==> src/rtl/sd_cmd_line_engine.sv <==
// SD CMD line engine: serialises a 48-bit command frame with CRC7, then receives and checks the card response.
// Build option SD_CMD_BUSY_WAIT_EN adds dat0_in and a DAT0 busy wait after R1b (type 11) responses.
module sd_cmd_line_engine #(
    parameter int NCR_MAX  = 64,
    parameter int TURN_CYC = 2
) (
    input  logic         clk,
    input  logic         rst,
    input  logic         start_in,
    input  logic [5:0]   CommandIndex_in,
    input  logic [31:0]  Argument_in,
    input  logic [1:0]   ResponseTypeSelect_in,
    input  logic         CommandIndexCheckEnable_in,
    input  logic         CommandCRCCheckEnable_in,
    input  logic         cmd_in,
`ifdef SD_CMD_BUSY_WAIT_EN
    input  logic         dat0_in,
`endif
    output logic         cmd_out,
    output logic         cmd_oe,
    output logic         busy_out,
    output logic         cmd_complete_out,
    output logic         timeout_err_out,
    output logic         crc_err_out,
    output logic         index_err_out,
    output logic         endbit_err_out,
    output logic [127:0] response_out
);

    localparam int WCW = (NCR_MAX > 1) ? $clog2(NCR_MAX) : 1;

    typedef enum logic [2:0] {
        S_IDLE,
        S_TX,
        S_TURN,
        S_WAIT_START,
        S_RX,
        S_CHECK,
        S_BUSY,
        S_DONE
    } state_t;

    // One LFSR step of CRC7, generator x^7 + x^3 + 1.
    function automatic logic [6:0] crc7_step(input logic [6:0] crc, input logic din);
        logic fb;
        fb = din ^ crc[6];
        return {crc[5:0], 1'b0} ^ (fb ? 7'h09 : 7'h00);
    endfunction

    function automatic logic [6:0] crc7_calc(input logic [39:0] data);
        logic [6:0] c;
        c = 7'h00;
        for (int i = 39; i >= 0; i--) begin
            c = crc7_step(c, data[i]);
        end
        return c;
    endfunction

    state_t         r_state;
    logic [7:0]     r_bit_cnt;
    logic [WCW-1:0] r_wait_cnt;
    logic [46:0]    r_tx_sr;
    logic [5:0]     r_idx;
    logic [1:0]     r_rtype;
    logic           r_idx_chk;
    logic           r_crc_chk;
    logic [127:0]   r_rx_sr;
    logic [6:0]     r_rx_crc;
    logic           r_cmd_out;
    logic           r_cmd_oe;
    logic           r_busy;
    logic           r_complete;
    logic           r_timeout;
    logic           r_crc_err;
    logic           r_idx_err;
    logic           r_end_err;
    logic [127:0]   r_resp;

    logic [39:0]    w_tx_data;
    logic [47:0]    w_tx_frame;
    logic           w_rx_long;
    logic [7:0]     w_rx_last;
    logic           w_rx_crc_bit;
    logic           w_rx_crc_ok;
    logic           w_idx_mismatch;
    logic [127:0]   w_resp;

    assign w_tx_data  = {2'b01, CommandIndex_in, Argument_in};
    assign w_tx_frame = {w_tx_data, crc7_calc(w_tx_data), 1'b1};

    // r_bit_cnt counts received bits including the start bit; the CRC window
    // differs because R2 excludes its leading start/transmission/reserved byte.
    assign w_rx_long      = (r_rtype == 2'b01);
    assign w_rx_last      = w_rx_long ? 8'd135 : 8'd47;
    assign w_rx_crc_bit   = w_rx_long ? ((r_bit_cnt >= 8'd8) && (r_bit_cnt < 8'd128))
                                      : (r_bit_cnt < 8'd40);
    assign w_rx_crc_ok    = (r_rx_crc == r_rx_sr[7:1]);
    assign w_idx_mismatch = !w_rx_long && r_idx_chk && (r_rx_sr[45:40] != r_idx);
    assign w_resp         = w_rx_long ? {8'h00, r_rx_sr[127:8]} : {96'h0, r_rx_sr[39:8]};

    always_ff @(posedge clk) begin
        if (rst) begin
            r_state    <= S_IDLE;
            r_bit_cnt  <= 8'd0;
            r_wait_cnt <= '0;
            r_tx_sr    <= '1;
            r_idx      <= 6'd0;
            r_rtype    <= 2'b00;
            r_idx_chk  <= 1'b0;
            r_crc_chk  <= 1'b0;
            r_rx_sr    <= '0;
            r_rx_crc   <= 7'd0;
            r_cmd_out  <= 1'b1;
            r_cmd_oe   <= 1'b0;
            r_busy     <= 1'b0;
            r_complete <= 1'b0;
            r_timeout  <= 1'b0;
            r_crc_err  <= 1'b0;
            r_idx_err  <= 1'b0;
            r_end_err  <= 1'b0;
            r_resp     <= '0;
        end else begin
            r_complete <= 1'b0;
            case (r_state)
                S_IDLE: begin
                    if (start_in) begin
                        r_idx     <= CommandIndex_in;
                        r_rtype   <= ResponseTypeSelect_in;
                        r_idx_chk <= CommandIndexCheckEnable_in;
                        r_crc_chk <= CommandCRCCheckEnable_in;
                        r_tx_sr   <= w_tx_frame[46:0];
                        r_cmd_out <= w_tx_frame[47];
                        r_cmd_oe  <= 1'b1;
                        r_bit_cnt <= 8'd47;
                        r_busy    <= 1'b1;
                        r_timeout <= 1'b0;
                        r_crc_err <= 1'b0;
                        r_idx_err <= 1'b0;
                        r_end_err <= 1'b0;
                        r_state   <= S_TX;
                    end
                end

                // r_bit_cnt holds the number of frame bits still to follow the one on the line.
                S_TX: begin
                    if (r_bit_cnt == 8'd0) begin
                        r_cmd_oe  <= 1'b0;
                        r_cmd_out <= 1'b1;
                        if (r_rtype == 2'b00) begin
                            r_complete <= 1'b1;
                            r_state    <= S_DONE;
                        end else if (TURN_CYC == 0) begin
                            r_wait_cnt <= '0;
                            r_state    <= S_WAIT_START;
                        end else begin
                            r_bit_cnt <= 8'(TURN_CYC - 1);
                            r_state   <= S_TURN;
                        end
                    end else begin
                        r_cmd_out <= r_tx_sr[46];
                        r_tx_sr   <= {r_tx_sr[45:0], 1'b1};
                        r_bit_cnt <= r_bit_cnt - 8'd1;
                    end
                end

                S_TURN: begin
                    if (r_bit_cnt == 8'd0) begin
                        r_wait_cnt <= '0;
                        r_state    <= S_WAIT_START;
                    end else begin
                        r_bit_cnt <= r_bit_cnt - 8'd1;
                    end
                end

                // The start bit contributes a zero to both the shift register and the CRC.
                S_WAIT_START: begin
                    if (!cmd_in) begin
                        r_rx_sr   <= '0;
                        r_rx_crc  <= 7'd0;
                        r_bit_cnt <= 8'd1;
                        r_state   <= S_RX;
                    end else if (r_wait_cnt == WCW'(NCR_MAX - 1)) begin
                        r_timeout  <= 1'b1;
                        r_complete <= 1'b1;
                        r_state    <= S_DONE;
                    end else begin
                        r_wait_cnt <= r_wait_cnt + 1'b1;
                    end
                end

                S_RX: begin
                    r_rx_sr <= {r_rx_sr[126:0], cmd_in};
                    if (w_rx_crc_bit) begin
                        r_rx_crc <= crc7_step(r_rx_crc, cmd_in);
                    end
                    if (r_bit_cnt == w_rx_last) begin
                        r_state <= S_CHECK;
                    end else begin
                        r_bit_cnt <= r_bit_cnt + 8'd1;
                    end
                end

                S_CHECK: begin
                    r_resp    <= w_resp;
                    r_crc_err <= r_crc_chk && !w_rx_crc_ok;
                    r_idx_err <= w_idx_mismatch;
                    r_end_err <= !r_rx_sr[0];
`ifdef SD_CMD_BUSY_WAIT_EN
                    if (r_rtype == 2'b11) begin
                        r_state <= S_BUSY;
                    end else begin
                        r_complete <= 1'b1;
                        r_state    <= S_DONE;
                    end
`else
                    r_complete <= 1'b1;
                    r_state    <= S_DONE;
`endif
                end

`ifdef SD_CMD_BUSY_WAIT_EN
                S_BUSY: begin
                    if (dat0_in) begin
                        r_complete <= 1'b1;
                        r_state    <= S_DONE;
                    end
                end
`endif

                S_DONE: begin
                    r_busy  <= 1'b0;
                    r_state <= S_IDLE;
                end

                default: begin
                    r_state <= S_IDLE;
                end
            endcase
        end
    end

    assign cmd_out          = r_cmd_out;
    assign cmd_oe           = r_cmd_oe;
    assign busy_out         = r_busy;
    assign cmd_complete_out = r_complete;
    assign timeout_err_out  = r_timeout;
    assign crc_err_out      = r_crc_err;
    assign index_err_out    = r_idx_err;
    assign endbit_err_out   = r_end_err;
    assign response_out     = r_resp;

endmodule

==> config.mk <==
export PLATFORM = ihp-sg13g2
export DESIGN_NAME = sd_cmd_line_engine
export DESIGN_NICKNAME = d
export VERILOG_FILES = /design/src/rtl/sd_cmd_line_engine.sv
export SDC_FILE = /design/constraint.sdc
export NUM_CORES = 1
export LEC_CHECK = 0
export ABC_CLOCK_PERIOD_IN_PS = 3000
export BUFFER_PORTS_ARGS = -buffer_cell sg13g2_buf_2
export CAP_MARGIN = 20
export CORE_MARGIN = 22
export CORE_UTILIZATION = 40
export CTS_CLUSTER_DIAMETER = 100
export DETAILED_ROUTE_END_ITERATION = 10
export PLACE_DENSITY = 0.68
export SLEW_MARGIN = 20
export SYNTH_ARGS = -nofsm -noshare
export SYNTH_HDL_FRONTEND = slang
export SYNTH_SLANG_ARGS = --single-unit
export TNS_END_PERCENT = 5
==> constraint.sdc <==
create_clock -name clk -period 3 [get_ports clk]
set_input_delay 0.15 -clock clk [delete_from_list [all_inputs] [get_ports clk]]
set_output_delay 0.15 -clock clk [all_outputs]
set_load 0.01 [all_outputs]
; ---- Yosys cells after proc, flatten, opt, wreduce, memory -nomap -nowiden
; Index checks and enable logic that the tools add are counted.
[word_totals]
in_bits = 46
word_cells = 243
ff_bits = 345
out_inout_bits = 136
[classes]
add_sub_neg = 3
eq_ne = 25
n_mux = 87
bitwise_logic = 77
n_lt_le_gt_ge = 3
n_reduce_logical = 29
[op_table]
columns = operator, n
row1 = 7-bit by 4-bit bitwise XOR with 7-bit output, 37
row2 = 128-bit one-hot mux with 2 select lines, 1
row3 = 4-bit 2-to-1 mux, 39
row4 = 128-bit 2-to-1 mux, 1
row5 = 120-bit 2-to-1 mux, 1
row6 = 47-bit 2-to-1 mux, 2
row7 = 47-bit one-hot mux with 2 select lines, 1
row8 = 8-bit 2-to-1 mux, 7
row9 = 8-bit one-hot mux with 5 select lines, 1
row10 = 1-bit bitwise XOR, 36
row11 = "2-bit != test, second input constant", 12
row12 = 3-bit 2-to-1 mux, 7
row13 = 6-bit 2-to-1 mux, 3
row14 = 3-bit one-hot mux with 6 select lines, 1
row15 = 7-bit 2-to-1 mux, 2
row16 = 1-bit one-hot mux with 2 select lines, 7
row17 = 7-bit one-hot mux with 2 select lines, 1
row18 = 6-bit one-hot mux with 2 select lines, 1
row19 = 2-bit nonzero test, 6
row20 = 1-bit 2-to-1 mux, 11
row21 = 2-bit AND reduction, 5
row22 = "3-bit equality test, second input constant", 3
row23 = 3-bit AND reduction, 3
row24 = "8-bit by 1-bit adder with 8-bit output, second input constant", 1
row25 = other kinds (26), 35

; ---- Depth between registers and ports, before layout
; Gate-level depths: netlist of run 1.
[depth]
depth_word = 111
depth_mapped = 12
mapped_depth_nobuf = 8

; ---- Worst setup path after synthesis of run 1
; No wires, ideal clock.
[synth_path]
path_kind = register -> register
start = reg r_bit_cnt[0]
end = reg r_bit_cnt[0]
t_arrival_ps = 1230
setup_time_ps = 126
setup_slack_ps = 1645
required_time_ps = 2874
period_less_slack_ps = 1355
n_path_buf = 4
stages_incl_launch_ff = 13
cell_sequence = dfrbpq_1 > buf_4 > nor3_1 > buf_2 > nand2_2 > nor2_2 > a221oi_1 > or2_1 > buf_4 > and2_1 > buf_2 > and3_1 > nor3_2
[synth_between]
elab_chain_len = 3
word_cells_on_any_way = 12
cone_classes = add/sub: 2 / eq/ne: 4 / mux: 4 / reduce/logical: 2
[synth_lines]
columns = element, line
row1 = start: declaration, 60  ; logic [7:0] r_bit_cnt;
row2 = start signal: assignment, 156  ; r_bit_cnt <= 8'(TURN_CYC - 1);
row3 = start signal: assignment, 162  ; r_bit_cnt <= r_bit_cnt - 8'd1;
row4 = start signal: assignment, 171  ; r_bit_cnt <= r_bit_cnt - 8'd1;
row5 = 8-bit by 1-bit adder with 8-bit output (tied with other cells), 199  ; r_bit_cnt <= r_bit_cnt + 8'd1;
row6 = 8-bit 2-to-1 mux (tied with other cells), 196  ; if (r_bit_cnt == w_rx_last) begin
row7 = 8-bit one-hot mux with 5 select lines / 6-bit AND reduction (equally long branches), n/a
; Several ways; a longest one is shown, not always the timed one. The select of a mux whose other input is x is not followed.
; A chain may end at the register's enable or synchronous reset.

; ---- Final worst setup path of run 1
[layout_path]
start = reg r_state[1]
end = reg r_rx_sr[57]
[layout_between]
elab_chain_len = 3
word_cells_on_any_way = 6
cone_classes = eq/ne: 3 / mux: 1 / reduce/logical: 2
[layout_lines]
columns = element, line
row1 = start: declaration, 59  ; state_t r_state;
row2 = start signal: assignment, 103  ; r_state <= S_IDLE;
row3 = start signal: assignment, 140  ; r_state <= S_TX;
row4 = start signal: assignment, 151  ; r_state <= S_DONE;
row5 = 3-bit by 2-bit equality test with 1-bit output / 3-bit equality test (equally long branches), 124  ; case (r_state)
row6 = 2-bit != test (no source line) / 2-bit nonzero test (equally long branches), n/a
row7 = 2-bit AND reduction (no source line), n/a
row8 = end signal: assignment, 192  ; r_rx_sr <= {r_rx_sr[126:0], cmd_in};
row9 = end: declaration, 67  ; logic [127:0] r_rx_sr;
; Several ways; a longest one is shown, not always the timed one.

==> results of run 1 <==
-- flip-flops by register name (all words and copies together), names as in the netlist --
| signal | count |
|---|---|
| r_wait_cnt | 6 |
| r_tx_sr | 46 |
| r_bit_cnt | 8 |
| busy_out | 1 |
| cmd_oe | 1 |
| r_state | 3 |
| r_rx_sr | 128 |
| index_err_out | 1 |
| timeout_err_out | 1 |
| response_out | 120 |
| cmd_complete_out | 1 |
| r_idx | 6 |
| r_rtype | 2 |
| r_crc_chk | 1 |
| crc_err_out | 1 |
| cmd_out | 1 |
| r_rx_crc | 7 |
| endbit_err_out | 1 |
| r_idx_chk | 1 |
-- layer usage --
metal / global-route usage / vias to the layer above
Metal1: - / 7433
Metal2: 0.188 / 6207
Metal3: 0.122 / 160
Metal4: 0 / 2
Metal5: 0 / -
-- critical path, delay by kind of cell (launching register included) --
family | cells | cell delay [ps]
and+or+nand+nor | 4 | 760
DFF | 1 | 210
buffers and inverters | 6 | 830
AOI/OAI and AO/OA | 1 | 70
-- power groups by stage --
| stage | registers (mW) | logic, mW | clock network, mW |
|---|---|---|---|
| 2_1_floorplan | 6.65 | 1.98 | 0 |
| 3_3_place_gp | 6.72 | 2.48 | 0 |
| 3_5_place_dp | 6.73 | 2.52 | 0 |
| 4_1_cts | 6.68 | 2.54 | 3.95 |
| 5_1_grt | 6.71 | 2.86 | 4.12 |
| 6_report | 6.68 | 2.55 | 3.90 |
-- worst max path at each step --
stage	depth (start not counted)	end
after floorplan	12	r_bit_cnt[0]
after global placement	8	r_tx_sr[13]
after detailed placement	11	r_rx_sr[57]
after CTS	11	r_rx_sr[57]
after global routing	11	r_rx_sr[57]
final	11	r_rx_sr[57]
-- synthesized netlist by cell type (2+ instances only) --
library cell / count
a21o_1: 5
a221oi_1: 6
inv_1: 11
buf_1: 132
a21oi_1: 289
dfrbpq_1: 336
nand2b_1: 7
nor3_1: 18
nand3_1: 278
mux2_1: 4
buf_4: 19
buf_8: 2
buf_2: 24
xnor2_1: 67
and3_1: 2
nand2_1: 451
or3_1: 3
a22oi_1: 13
nand4_1: 5
xor2_1: 23
o21ai_1: 69
nor2b_1: 9
nor2_1: 43
or4_1: 3
and2_1: 9
and3_2: 2
nor4_1: 4
or2_1: 5
nor3_2: 2
-- through the flow --
| stage | cells | power, mW | hold WS (ps) | setup WS, ps |
|---|---|---|---|---|
| floorplan | 2191 | 8.62 | 256 | 1640 |
| global placement | 2419 | 9.20 | 281 | 1040 |
| detailed placement | 2419 | 9.25 | 286 | 1000 |
| CTS | 2483 | 13.2 | 9.27 | 983 |
| global route | 2483 | 13.7 | 17.2 | 772 |
| finish | 2483 | 13.1 | 52.2 | 977 |
-- cells by family (layout without fill, tap and decap cells) --
logic type      Yosys count  in the layout  synth area share
buf+inv                 189            481            0.0525
mux                       4              4           0.00243
compound gates          382            382             0.119
other cells               2            344          0.000487
flops                   336            336             0.552
simple gates            846            846             0.230
xor+xnor                 90             90            0.0438
-- cell type report --
type                            count  area share
Tie cell                          344      0.0683
Clock inverter                      2    0.000446
Inverter                           12     0.00184
Multi-Input combinational cell   1322       0.322
Sequential cell                   336       0.450
Clock buffer                       58      0.0660
Timing Repair Buffer              409      0.0911
-- layout by cell type, fill, tap and decap left out, types with 6 or more instances in the layout --
master / synthesis / routed
nor3_1: 18 / 18
xnor2_1: 67 / 67
xor2_1: 23 / 23
a21oi_1: 289 / 289
dfrbpq_1: 336 / 336
buf_1: 132 / 228
a22oi_1: 13 / 13
buf_2: 24 / 176
inv_1: 11 / 12
buf_16: 0 / 48
nor2_1: 43 / 43
nand3_1: 278 / 278
nand2b_1: 7 / 7
o21ai_1: 69 / 69
nor2b_1: 9 / 9
tiehi: 1 / 336
tielo: 1 / 8
nand2_1: 451 / 451
a221oi_1: 6 / 6
buf_8: 2 / 10
and2_1: 9 / 9
==> out/results.txt, run 1 <==
status - finished clean
Synth Area per Inst - 16.1 sq um
CP arrival - 2220 ps
Tot GR Track Use - 0.0759
worst reg-to-reg setup slack - 980 ps
worst hold path cell count - 3
Metal4 wire len - 923 um
Initial Utilization - 0.402
PortBufs - 173
ratio of cells with drive above 1 in the final layout - 0.0983
Slew Limit Fails - 0
area leader, netlist - dfrbpq_1
Routed Antenna Nets - 0
final period utilization - 0.674
synthesized cell area - 0.0298 sq mm
Yosys top cell area share - 0.552
Hold Path Class - in -> reg
TritonCTS clock tree - built
Rows - 72
Avg WL per Cell - 23.9 um
fill count - 4316
critical-path cell with the highest stage delay - or2_1
Crit Path Class - reg -> reg
Metal3 Routed Length - 26.7 mm
combinational group share of total power - 0.194
Max Cap Viol - 0
Worst-Margin Slew - 605 ps
WL Metal2 - 31.8 mm
top cells by area, synth - dfrbpq_1 (55%), nand2_1 (11%), a21oi_1 (8.8%)
final setup fails - 0
Cell variety after synth - 37
Fmax - 494 MHz
CP startpoint kind - register
sequential-to-total area share from yosys stat - 0.552
P_int - 9.95 mW
final net count - 2523
htree depth - 3
placer congestion estimate - 0.548
Crit. End Element - register
Clock Skews - 18.6 ps
Tmin final - 2020 ps
max-fanout violation count - 0
gr ovfl total - 0
CP most frequent cell - buf_1
synth-to-layout area growth - 22.6%
pin count of the biggest net entering global routing - 9
Critical Path Max Stage Delay - 280 ps
Leak - 2530 nW
CTS resizes - 0
total CTS buffers - 52
Ys Warns - 1
CTS root buf - buf_8
DR vias - 13800
Die ar. - 0.101 sq mm
DP Wirelength - 46.2 mm
setup total negative slack - 0 ps
First-pass DRT Iterations - 4
CORE AREA - 0.0742 sq mm
clock sink count - 336
Sw Share - 0.241
Die W - 317 um
Worst Reg-to-Reg Cells - 11
Clock transition at path regs - 30 ps
RR Startpoint - r_state[1]
hold buffers post-CTS - 4
tap cells - 0
worst vdd ir - 9.34 mV
pwr/cell area - 359 mW/mm^2
residual DRC count - 0
Clock Power Share - 0.297
Worst-Skew Late Latency - 340 ps
Worst EP required - 3200 ps
Crit Reg-Reg Endpoint - r_rx_sr[57]
top_reg_cell synth - dfrbpq_1
critical path launch point - r_state[1]
CTS Buffer Depth - 3
crit-path cells - buf_1 -> inv_2 -> nor2_1 -> nand2_1 -> or2_1 -> buf_1 -> buf_1 -> buf_1 -> buf_1 -> nand3_1 -> a21oi_1
# IOs - 182
RSZ-0062 raised after global routing - no
Yosys reg bits - 336
Ant. Diodes - 0
Final Hold Fails - 0
multi-input logic area - 0.0118 sq mm
P_sw - 3.17 mW
Cells after Synth - 1849
wire length of the first global-routing pass - 94.0 mm
Hold Path Sink - r_idx[3]
dpl cell area - 0.0341 sq mm
sequential share of power - 0.509
design area - 0.0366 sq mm
Sequential Area - 0.0165 sq mm
initial antenna violation count - 0
hold path start - CommandIndex_in[3]
die height - 317 um
initial detailed-routing violation count - 553
Worst slew margin - 0.759
post-DR vias/cell - 5.56
vias in the first global route - 14300
Max Used Layer - Metal5
wirelength, routed - 59.4 mm
Post CTS Setup Buffer Count - 0
Crit Path Max Fanout - 8
Core Util, Final - 0.493
Power figures use the tool's default switching activity.
==> run 2: changes to the inputs <==
--- a/config.mk
+++ b/config.mk
@@ -5,14 +5,14 @@
 export SDC_FILE = /design/constraint.sdc
 export NUM_CORES = 1
 export LEC_CHECK = 0
-export ABC_CLOCK_PERIOD_IN_PS = 3000
+export ABC_CLOCK_PERIOD_IN_PS = 1750
 export BUFFER_PORTS_ARGS = -buffer_cell sg13g2_buf_2
 export CAP_MARGIN = 20
 export CORE_MARGIN = 22
 export CORE_UTILIZATION = 40
 export CTS_CLUSTER_DIAMETER = 100
 export DETAILED_ROUTE_END_ITERATION = 10
-export PLACE_DENSITY = 0.68
+export PLACE_DENSITY = 0.7
 export SLEW_MARGIN = 20
 export SYNTH_ARGS = -nofsm -noshare
 export SYNTH_HDL_FRONTEND = slang
==> constraint.sdc (replaced) <==
create_clock -name clk -period 1.75 [get_ports clk]
set_input_delay 0.0875 -clock clk [delete_from_list [all_inputs] [get_ports clk]]
set_output_delay 0.0875 -clock clk [all_outputs]
set_load 0.01 [all_outputs]
==> run 2 against run 1 <==
- utilization is 0.92 points higher
- critical path depth is 2 lower
- final cell count is 2.2% higher
- highest routed layer is now Metal4
- fmax is 30% higher
- sequential power is 71% higher
- first-iteration DRC count is 14% higher
==> out/results.txt, run 2 (synthesized netlist as in run 1, its figures left out) <==
status - finished clean
Reg with most FFs - r_rx_sr
DP Wirelength - 47.1 mm (+1.9%)
die height - 317 um (unchanged)
Crit. End Element - register
synth-to-layout area growth - 24.9%
Hold Path Class - in -> reg
Final Power - 22.8 mW (+74%)
final period utilization - 0.891 (+0.217)
Clock Skews - 22.4 ps (+3.83 ps)
Worst Reg-to-Reg Cells - 9 (-2)
worst reg-to-reg setup slack - 190 ps (-790 ps)
Routed Antenna Nets - 0 (unchanged)
Worst EP required - 1960 ps (-1240 ps)
crit-path cells - nor4_2 -> nand2_2 -> nor2_2 -> o21ai_1 -> buf_8 -> buf_2 -> buf_1 -> o21ai_1 -> nand2_1
CTS Buffer Depth - 3 (unchanged)
initial antenna violation count - 0 (unchanged)
final setup margin - 190 ps (-787 ps)
commonest non-fill, non-tap cell in the layout - nand2_1
Ant. Diodes - 0 (unchanged)
Slew Limit Fails - 0 (unchanged)
PortBufs - 173 (unchanged)
final setup fails - 0 (unchanged)
gr ovfl total - 0 (unchanged)
Crit Path Class - reg -> reg
post-DR vias/cell - 5.56 (about the same)
Critical Path Max Stage Delay - 250 ps (-30 ps)
Tmin final - 1560 ps (-463 ps)
setup total negative slack - 0 ps (unchanged)
Crit Path Max Fanout - 8 (unchanged)
Die ar. - 0.101 sq mm (unchanged)
fill count - 4281 (-0.81%)
critical-path cell with the highest stage delay - dfrbpq_1
tap cells - 0 (unchanged)
pin count of the biggest net entering global routing - 9 (unchanged)
Rows - 72 (unchanged)
Largest register FFs - 128 (unchanged)
Core Util, Final - 0.502 (+0.00922)
RSZ-0062 raised after global routing - no
critical path launch point - r_bit_cnt[6]
Avg WL per Cell - 23.6 um (-1.3%)
Setup Slack @ Placement - 172 ps (-831 ps)
vias in the first global route - 14600 (+2.1%)
Fmax - 641 MHz (+30%)
worst vdd ir - 16.1 mV (+72%)
Die W - 317 um (unchanged)
First-pass DRT Iterations - 5 (+1)
final hold slack - 50.6 ps (-1.60 ps)
Initial Utilization - 0.402 (unchanged)
htree depth - 3 (unchanged)
CP arrival - 1770 ps (-450 ps)
Worst-Margin Slew - 288 ps (-317 ps)
CTS root buf - buf_8
residual DRC count - 0 (unchanged)
wire length of the first global-routing pass - 95.5 mm (+1.6%)
initial detailed-routing violation count - 632 (+14%)
design area - 0.0373 sq mm (+1.9%)
DR vias - 14100 (+2.3%)
total CTS buffers - 52 (unchanged)
Clock transition at path regs - 30 ps (about the same)
CP startpoint kind - register
Crit Reg-Reg Endpoint - r_tx_sr[33]
CORE AREA - 0.0742 sq mm (unchanged)
placer congestion estimate - 0.548 (about the same)
dpl cell area - 0.0346 sq mm (+1.6%)
pwr/cell area - 612 mW/mm^2 (+71%)
wirelength, routed - 60.0 mm (+0.91%)
TritonCTS clock tree - built
# IOs - 182 (unchanged)
Max Cap Viol - 0 (unchanged)
Worst slew margin - 0.885 (+0.126)
Cells after DPL - 2465 (+1.9%)
CP most frequent cell - o21ai_1
Final Hold Fails - 0 (unchanged)
CP endpoint - r_tx_sr[33]
Tot GR Track Use - 0.0772 (+0.00126)
ratio of cells with drive above 1 in the final layout - 0.108 (+0.00969)
RR Startpoint - r_bit_cnt[6]
most frequent cells in the layout - nand2_1 (451), dfrbpq_1 (336), tiehi (336), a21oi_1 (289), nand3_1 (278)
Worst-Skew Late Latency - 350 ps (about the same)
clock sink count - 336 (unchanged)
Leak - 2490 nW (-1.4%)
final net count - 2578 (+2.2%)
Finished Layout Cells - 2538 (+2.2%)
max-fanout violation count - 0 (unchanged)
-- run 2: how the worst min path moves through the flow --
stage	from	to	slack, ps	cells past startpoint
2_1_floorplan	CommandCRCCheckEnable_in	r_crc_chk	190	2
3_3_place_gp	CommandCRCCheckEnable_in	r_crc_chk	270	3
3_5_place_dp	ResponseTypeSelect_in[0]	r_rtype[0]	270	3
4_1_cts	Argument_in[3]	r_tx_sr[11]	8	5
6_report	Argument_in[3]	r_tx_sr[11]	50	5
5_1_grt	Argument_in[24]	r_tx_sr[32]	20	5
-- run 2: area by class of cell --
cell class              instances  area, sq um  share of cell area
flip-flops and latches        336        16500               0.442
multi-input cells            1322        11800               0.317
repair buffers                464         3990               0.107
tie cells                     344         2500              0.0670
clock buffers                  58         2430              0.0653
inverters                      12         67.1             0.00180
clock inverters                 2         10.9            0.000292
-- run 2: critical path, delay by kind of cell, from the launching register on --
| family | cells | cell delay (ps) |
|---|---|---|
| simple gates | 4 | 590 |
| flops | 1 | 250 |
| buf+inv | 3 | 350 |
| compound gates | 2 | 240 |
-- run 2: per-layer routing --
layer / GRT usage / wire length (um)
Metal5: 0 / 0
Metal3: 0.125 / 27100
Metal2: 0.190 / 31500
Metal4: 0.000462 / 1450
-- run 2: power breakdown --
group	total, mW	switching (mW)	internal, mW
logic	4.63	2.92	1.71
clock network	6.71	2.28	4.42
registers	11.4	0.280	11.2
total	22.8	5.49	17.3
-- run 2: repair_timing --
item	4_1_cts	5_1_grt
hold buffers	11	0
setup endpoints to repair	0	23
resized for setup	0	1
hold endpoints to repair	12	0
setup buffers	0	2
==> run 3: changes to the inputs <==
--- a/config.mk
+++ b/config.mk
@@ -13,6 +13,7 @@
 export CTS_CLUSTER_DIAMETER = 100
 export DETAILED_ROUTE_END_ITERATION = 10
 export PLACE_DENSITY = 0.7
+export RECOVER_POWER = 25
 export SLEW_MARGIN = 20
 export SYNTH_ARGS = -nofsm -noshare
 export SYNTH_HDL_FRONTEND = slang
==> run 3 against run 2 <==
- die area unchanged
- worst hold slack about the same
- final cell count unchanged
- critical path depth is the same
- sequential share of layout area increased by 0.25 points
- utilization down 0.28 points
- largest power group unchanged
- highest routed layer unchanged
==> out/results.txt, run 3 (synthesized netlist as in run 1, its figures left out) <==
status - finished clean
Max Cap Viol - 0 (unchanged)
Clock transition at path regs - 30 ps (about the same)
DR vias - 14100 (-0.13%)
Clock Skews - 21.9 ps (-0.524 ps)
final period utilization - 0.891 (about the same)
Tot GR Track Use - 0.0772 (unchanged)
Rows - 72 (unchanged)
Setup Slack @ Placement - 172 ps (unchanged)
pwr/cell area - 615 mW/mm^2 (+0.51%)
tap cells - 0 (unchanged)
initial detailed-routing violation count - 664 (+5.1%)
Die W - 317 um (unchanged)
CTS root buf - buf_8
residual DRC count - 0 (unchanged)
Ant. Diodes - 0 (unchanged)
Largest register FFs - 128 (unchanged)
wire length of the first global-routing pass - 95.5 mm (unchanged)
worst hold path cell count - 5 (unchanged)
gr ovfl total - 0 (unchanged)
crit-path cells - nor4_2 -> nand2_2 -> nor2_2 -> o21ai_1 -> buf_8 -> buf_2 -> buf_1 -> o21ai_1 -> nand2_1
RR Startpoint - r_bit_cnt[6]
Crit Reg-Reg Endpoint - r_tx_sr[33]
htree depth - 3 (unchanged)
Final Hold Fails - 0 (unchanged)
# IOs - 182 (unchanged)
Worst Reg-to-Reg Cells - 9 (unchanged)
placer congestion estimate - 0.548 (unchanged)
final setup fails - 0 (unchanged)
Finished Layout Cells - 2538 (unchanged)
ratio of cells with drive above 1 in the final layout - 0.0626 (-0.0453)
commonest non-fill, non-tap cell in the layout - nand2_1
hold path start - Argument_in[3]
Worst-Margin Slew - 290 ps (+1.87 ps)
Crit. End Element - register
WP depth - 9 (unchanged)
Crit Path Max Fanout - 8 (unchanged)
fill count - 4320 (+0.91%)
synth-to-layout area growth - 24.2%
Leak - 2490 nW (about the same)
Initial Utilization - 0.402 (unchanged)
max-fanout violation count - 0 (unchanged)
Tmin final - 1560 ps (-1.39 ps)
Reg with most FFs - r_rx_sr
Hold Path Sink - r_tx_sr[11]
CTS Buffer Depth - 3 (unchanged)
Crit Path Class - reg -> reg
DP Wirelength - 47.1 mm (unchanged)
RSZ-0062 raised after global routing - no
Fmax - 642 MHz (about the same)
PortBufs - 173 (unchanged)
Critical Path Max Stage Delay - 250 ps (about the same)
Worst EP required - 1960 ps (about the same)
worst reg-to-reg setup slack - 190 ps (about the same)
Die ar. - 0.101 sq mm (unchanged)
delay-heaviest family, CP - simple AND/OR/NAND/NOR gates
Slew Limit Fails - 0 (unchanged)
CORE AREA - 0.0742 sq mm (unchanged)
Avg WL per Cell - 23.6 um (-0.30%)
die height - 317 um (unchanged)
Hold Path Class - in -> reg
pin count of the biggest net entering global routing - 9 (unchanged)
total CTS buffers - 52 (unchanged)
setup total negative slack - 0 ps (unchanged)
initial antenna violation count - 0 (unchanged)
Routed Antenna Nets - 0 (unchanged)
First-pass DRT Iterations - 5 (unchanged)
critical-path cell with the highest stage delay - dfrbpq_1
Buf+Inv Stages, Crit Path - 3 (unchanged)
clock sink count - 336 (unchanged)
Cells after DPL - 2465 (unchanged)
most frequent cells in the layout - nand2_1 (451), buf_1 (361), dfrbpq_1 (336), tiehi (336), a21oi_1 (289)
final net count - 2578 (unchanged)
Worst-Skew Late Latency - 350 ps (about the same)
wirelength, routed - 59.8 mm (-0.30%)
post-DR vias/cell - 5.56 (-0.13%)
CP most frequent cell - o21ai_1
CP startpoint kind - register
vias in the first global route - 14600 (unchanged)
TritonCTS clock tree - built
final setup margin - 192 ps (+1.39 ps)
worst vdd ir - 16.3 mV (+1.1%)
Worst slew margin - 0.884 (about the same)
CP arrival - 1770 ps (about the same)
Final Power - 22.8 mW (about the same)
-- run 3: cell count changes in the layout (fill, tap and decap cells not counted) --
| cell | previous run | this run |
|---|---|---|
| buf_1 | 246 | 361 |
| buf_2 | 193 | 78 |
-- run 3: per-stage QoR --
stage | cell area [sq um] | utilization | hold slack [ps]
detailed placement | 34600 | 0.467 | 271
global placement | 34600 | 0.466 | 265
floorplan | 32300 | - | 193
global route | 37100 | 0.499 | 18.5
finish | 37100 | 0.499 | 50.7
CTS | 37200 | 0.502 | 7.54
-- run 3: how the worst max path moves through the flow --
stage	startpoint	to	slack, ps
final	r_bit_cnt[6]	r_tx_sr[33]	190
after floorplan	r_bit_cnt[0]	r_bit_cnt[0]	390
after CTS	r_state[1]	r_tx_sr[27]	140
after global routing	r_state[1]	response_out[77]	6
after detailed placement	r_state[1]	r_tx_sr[27]	170
after global placement	r_state[1]	r_tx_sr[29]	170
-- run 3: worst reg2reg max path: stages, from the launching register on --
cell and delay, ps:
dfrbpq_1 250, nor4_2 240, nand2_2 120, nor2_2 150
o21ai_1 120, buf_8 110, buf_2 100, buf_1 140
o21ai_1 120, nand2_1 80
-- run 3: final cells by class --
cell class / instances / area [sq um] / share of cell area
sequential: 336 / 16500 / 0.444
timing repair buffer: 464 / 3780 / 0.102
clock inverter: 2 / 10.9 / 0.000294
inverter: 12 / 67.1 / 0.00181
tie: 344 / 2500 / 0.0674
clock buffer: 58 / 2430 / 0.0657
multi-input combinational: 1322 / 11800 / 0.319
-- run 3: report_power, final --
| group | internal, mW | switching (mW) | total, mW |
|---|---|---|---|
| Sequential | 11.2 | 0.280 | 11.4 |
| Combinational | 1.71 | 2.92 | 4.63 |
| Clock | 4.42 | 2.28 | 6.71 |
-- run 3: what timing repair did --
action | CTS | global route
gates resized for setup | 0 | 1
setup buffers | 0 | 2
hold buffers | 11 | 0
hold endpoints to repair | 12 | 0
setup endpoints to repair | 0 | 23
-- run 3: per-layer routing --
layer | track usage | wire length (um) | up-vias
Metal1 | - | - | 7545
Metal2 | 0.190 | 31500 | 6294
Metal3 | 0.125 | 26900 | 263
Metal4 | 0.000462 | 1450 | 0
Metal5 | 0 | 0 | -
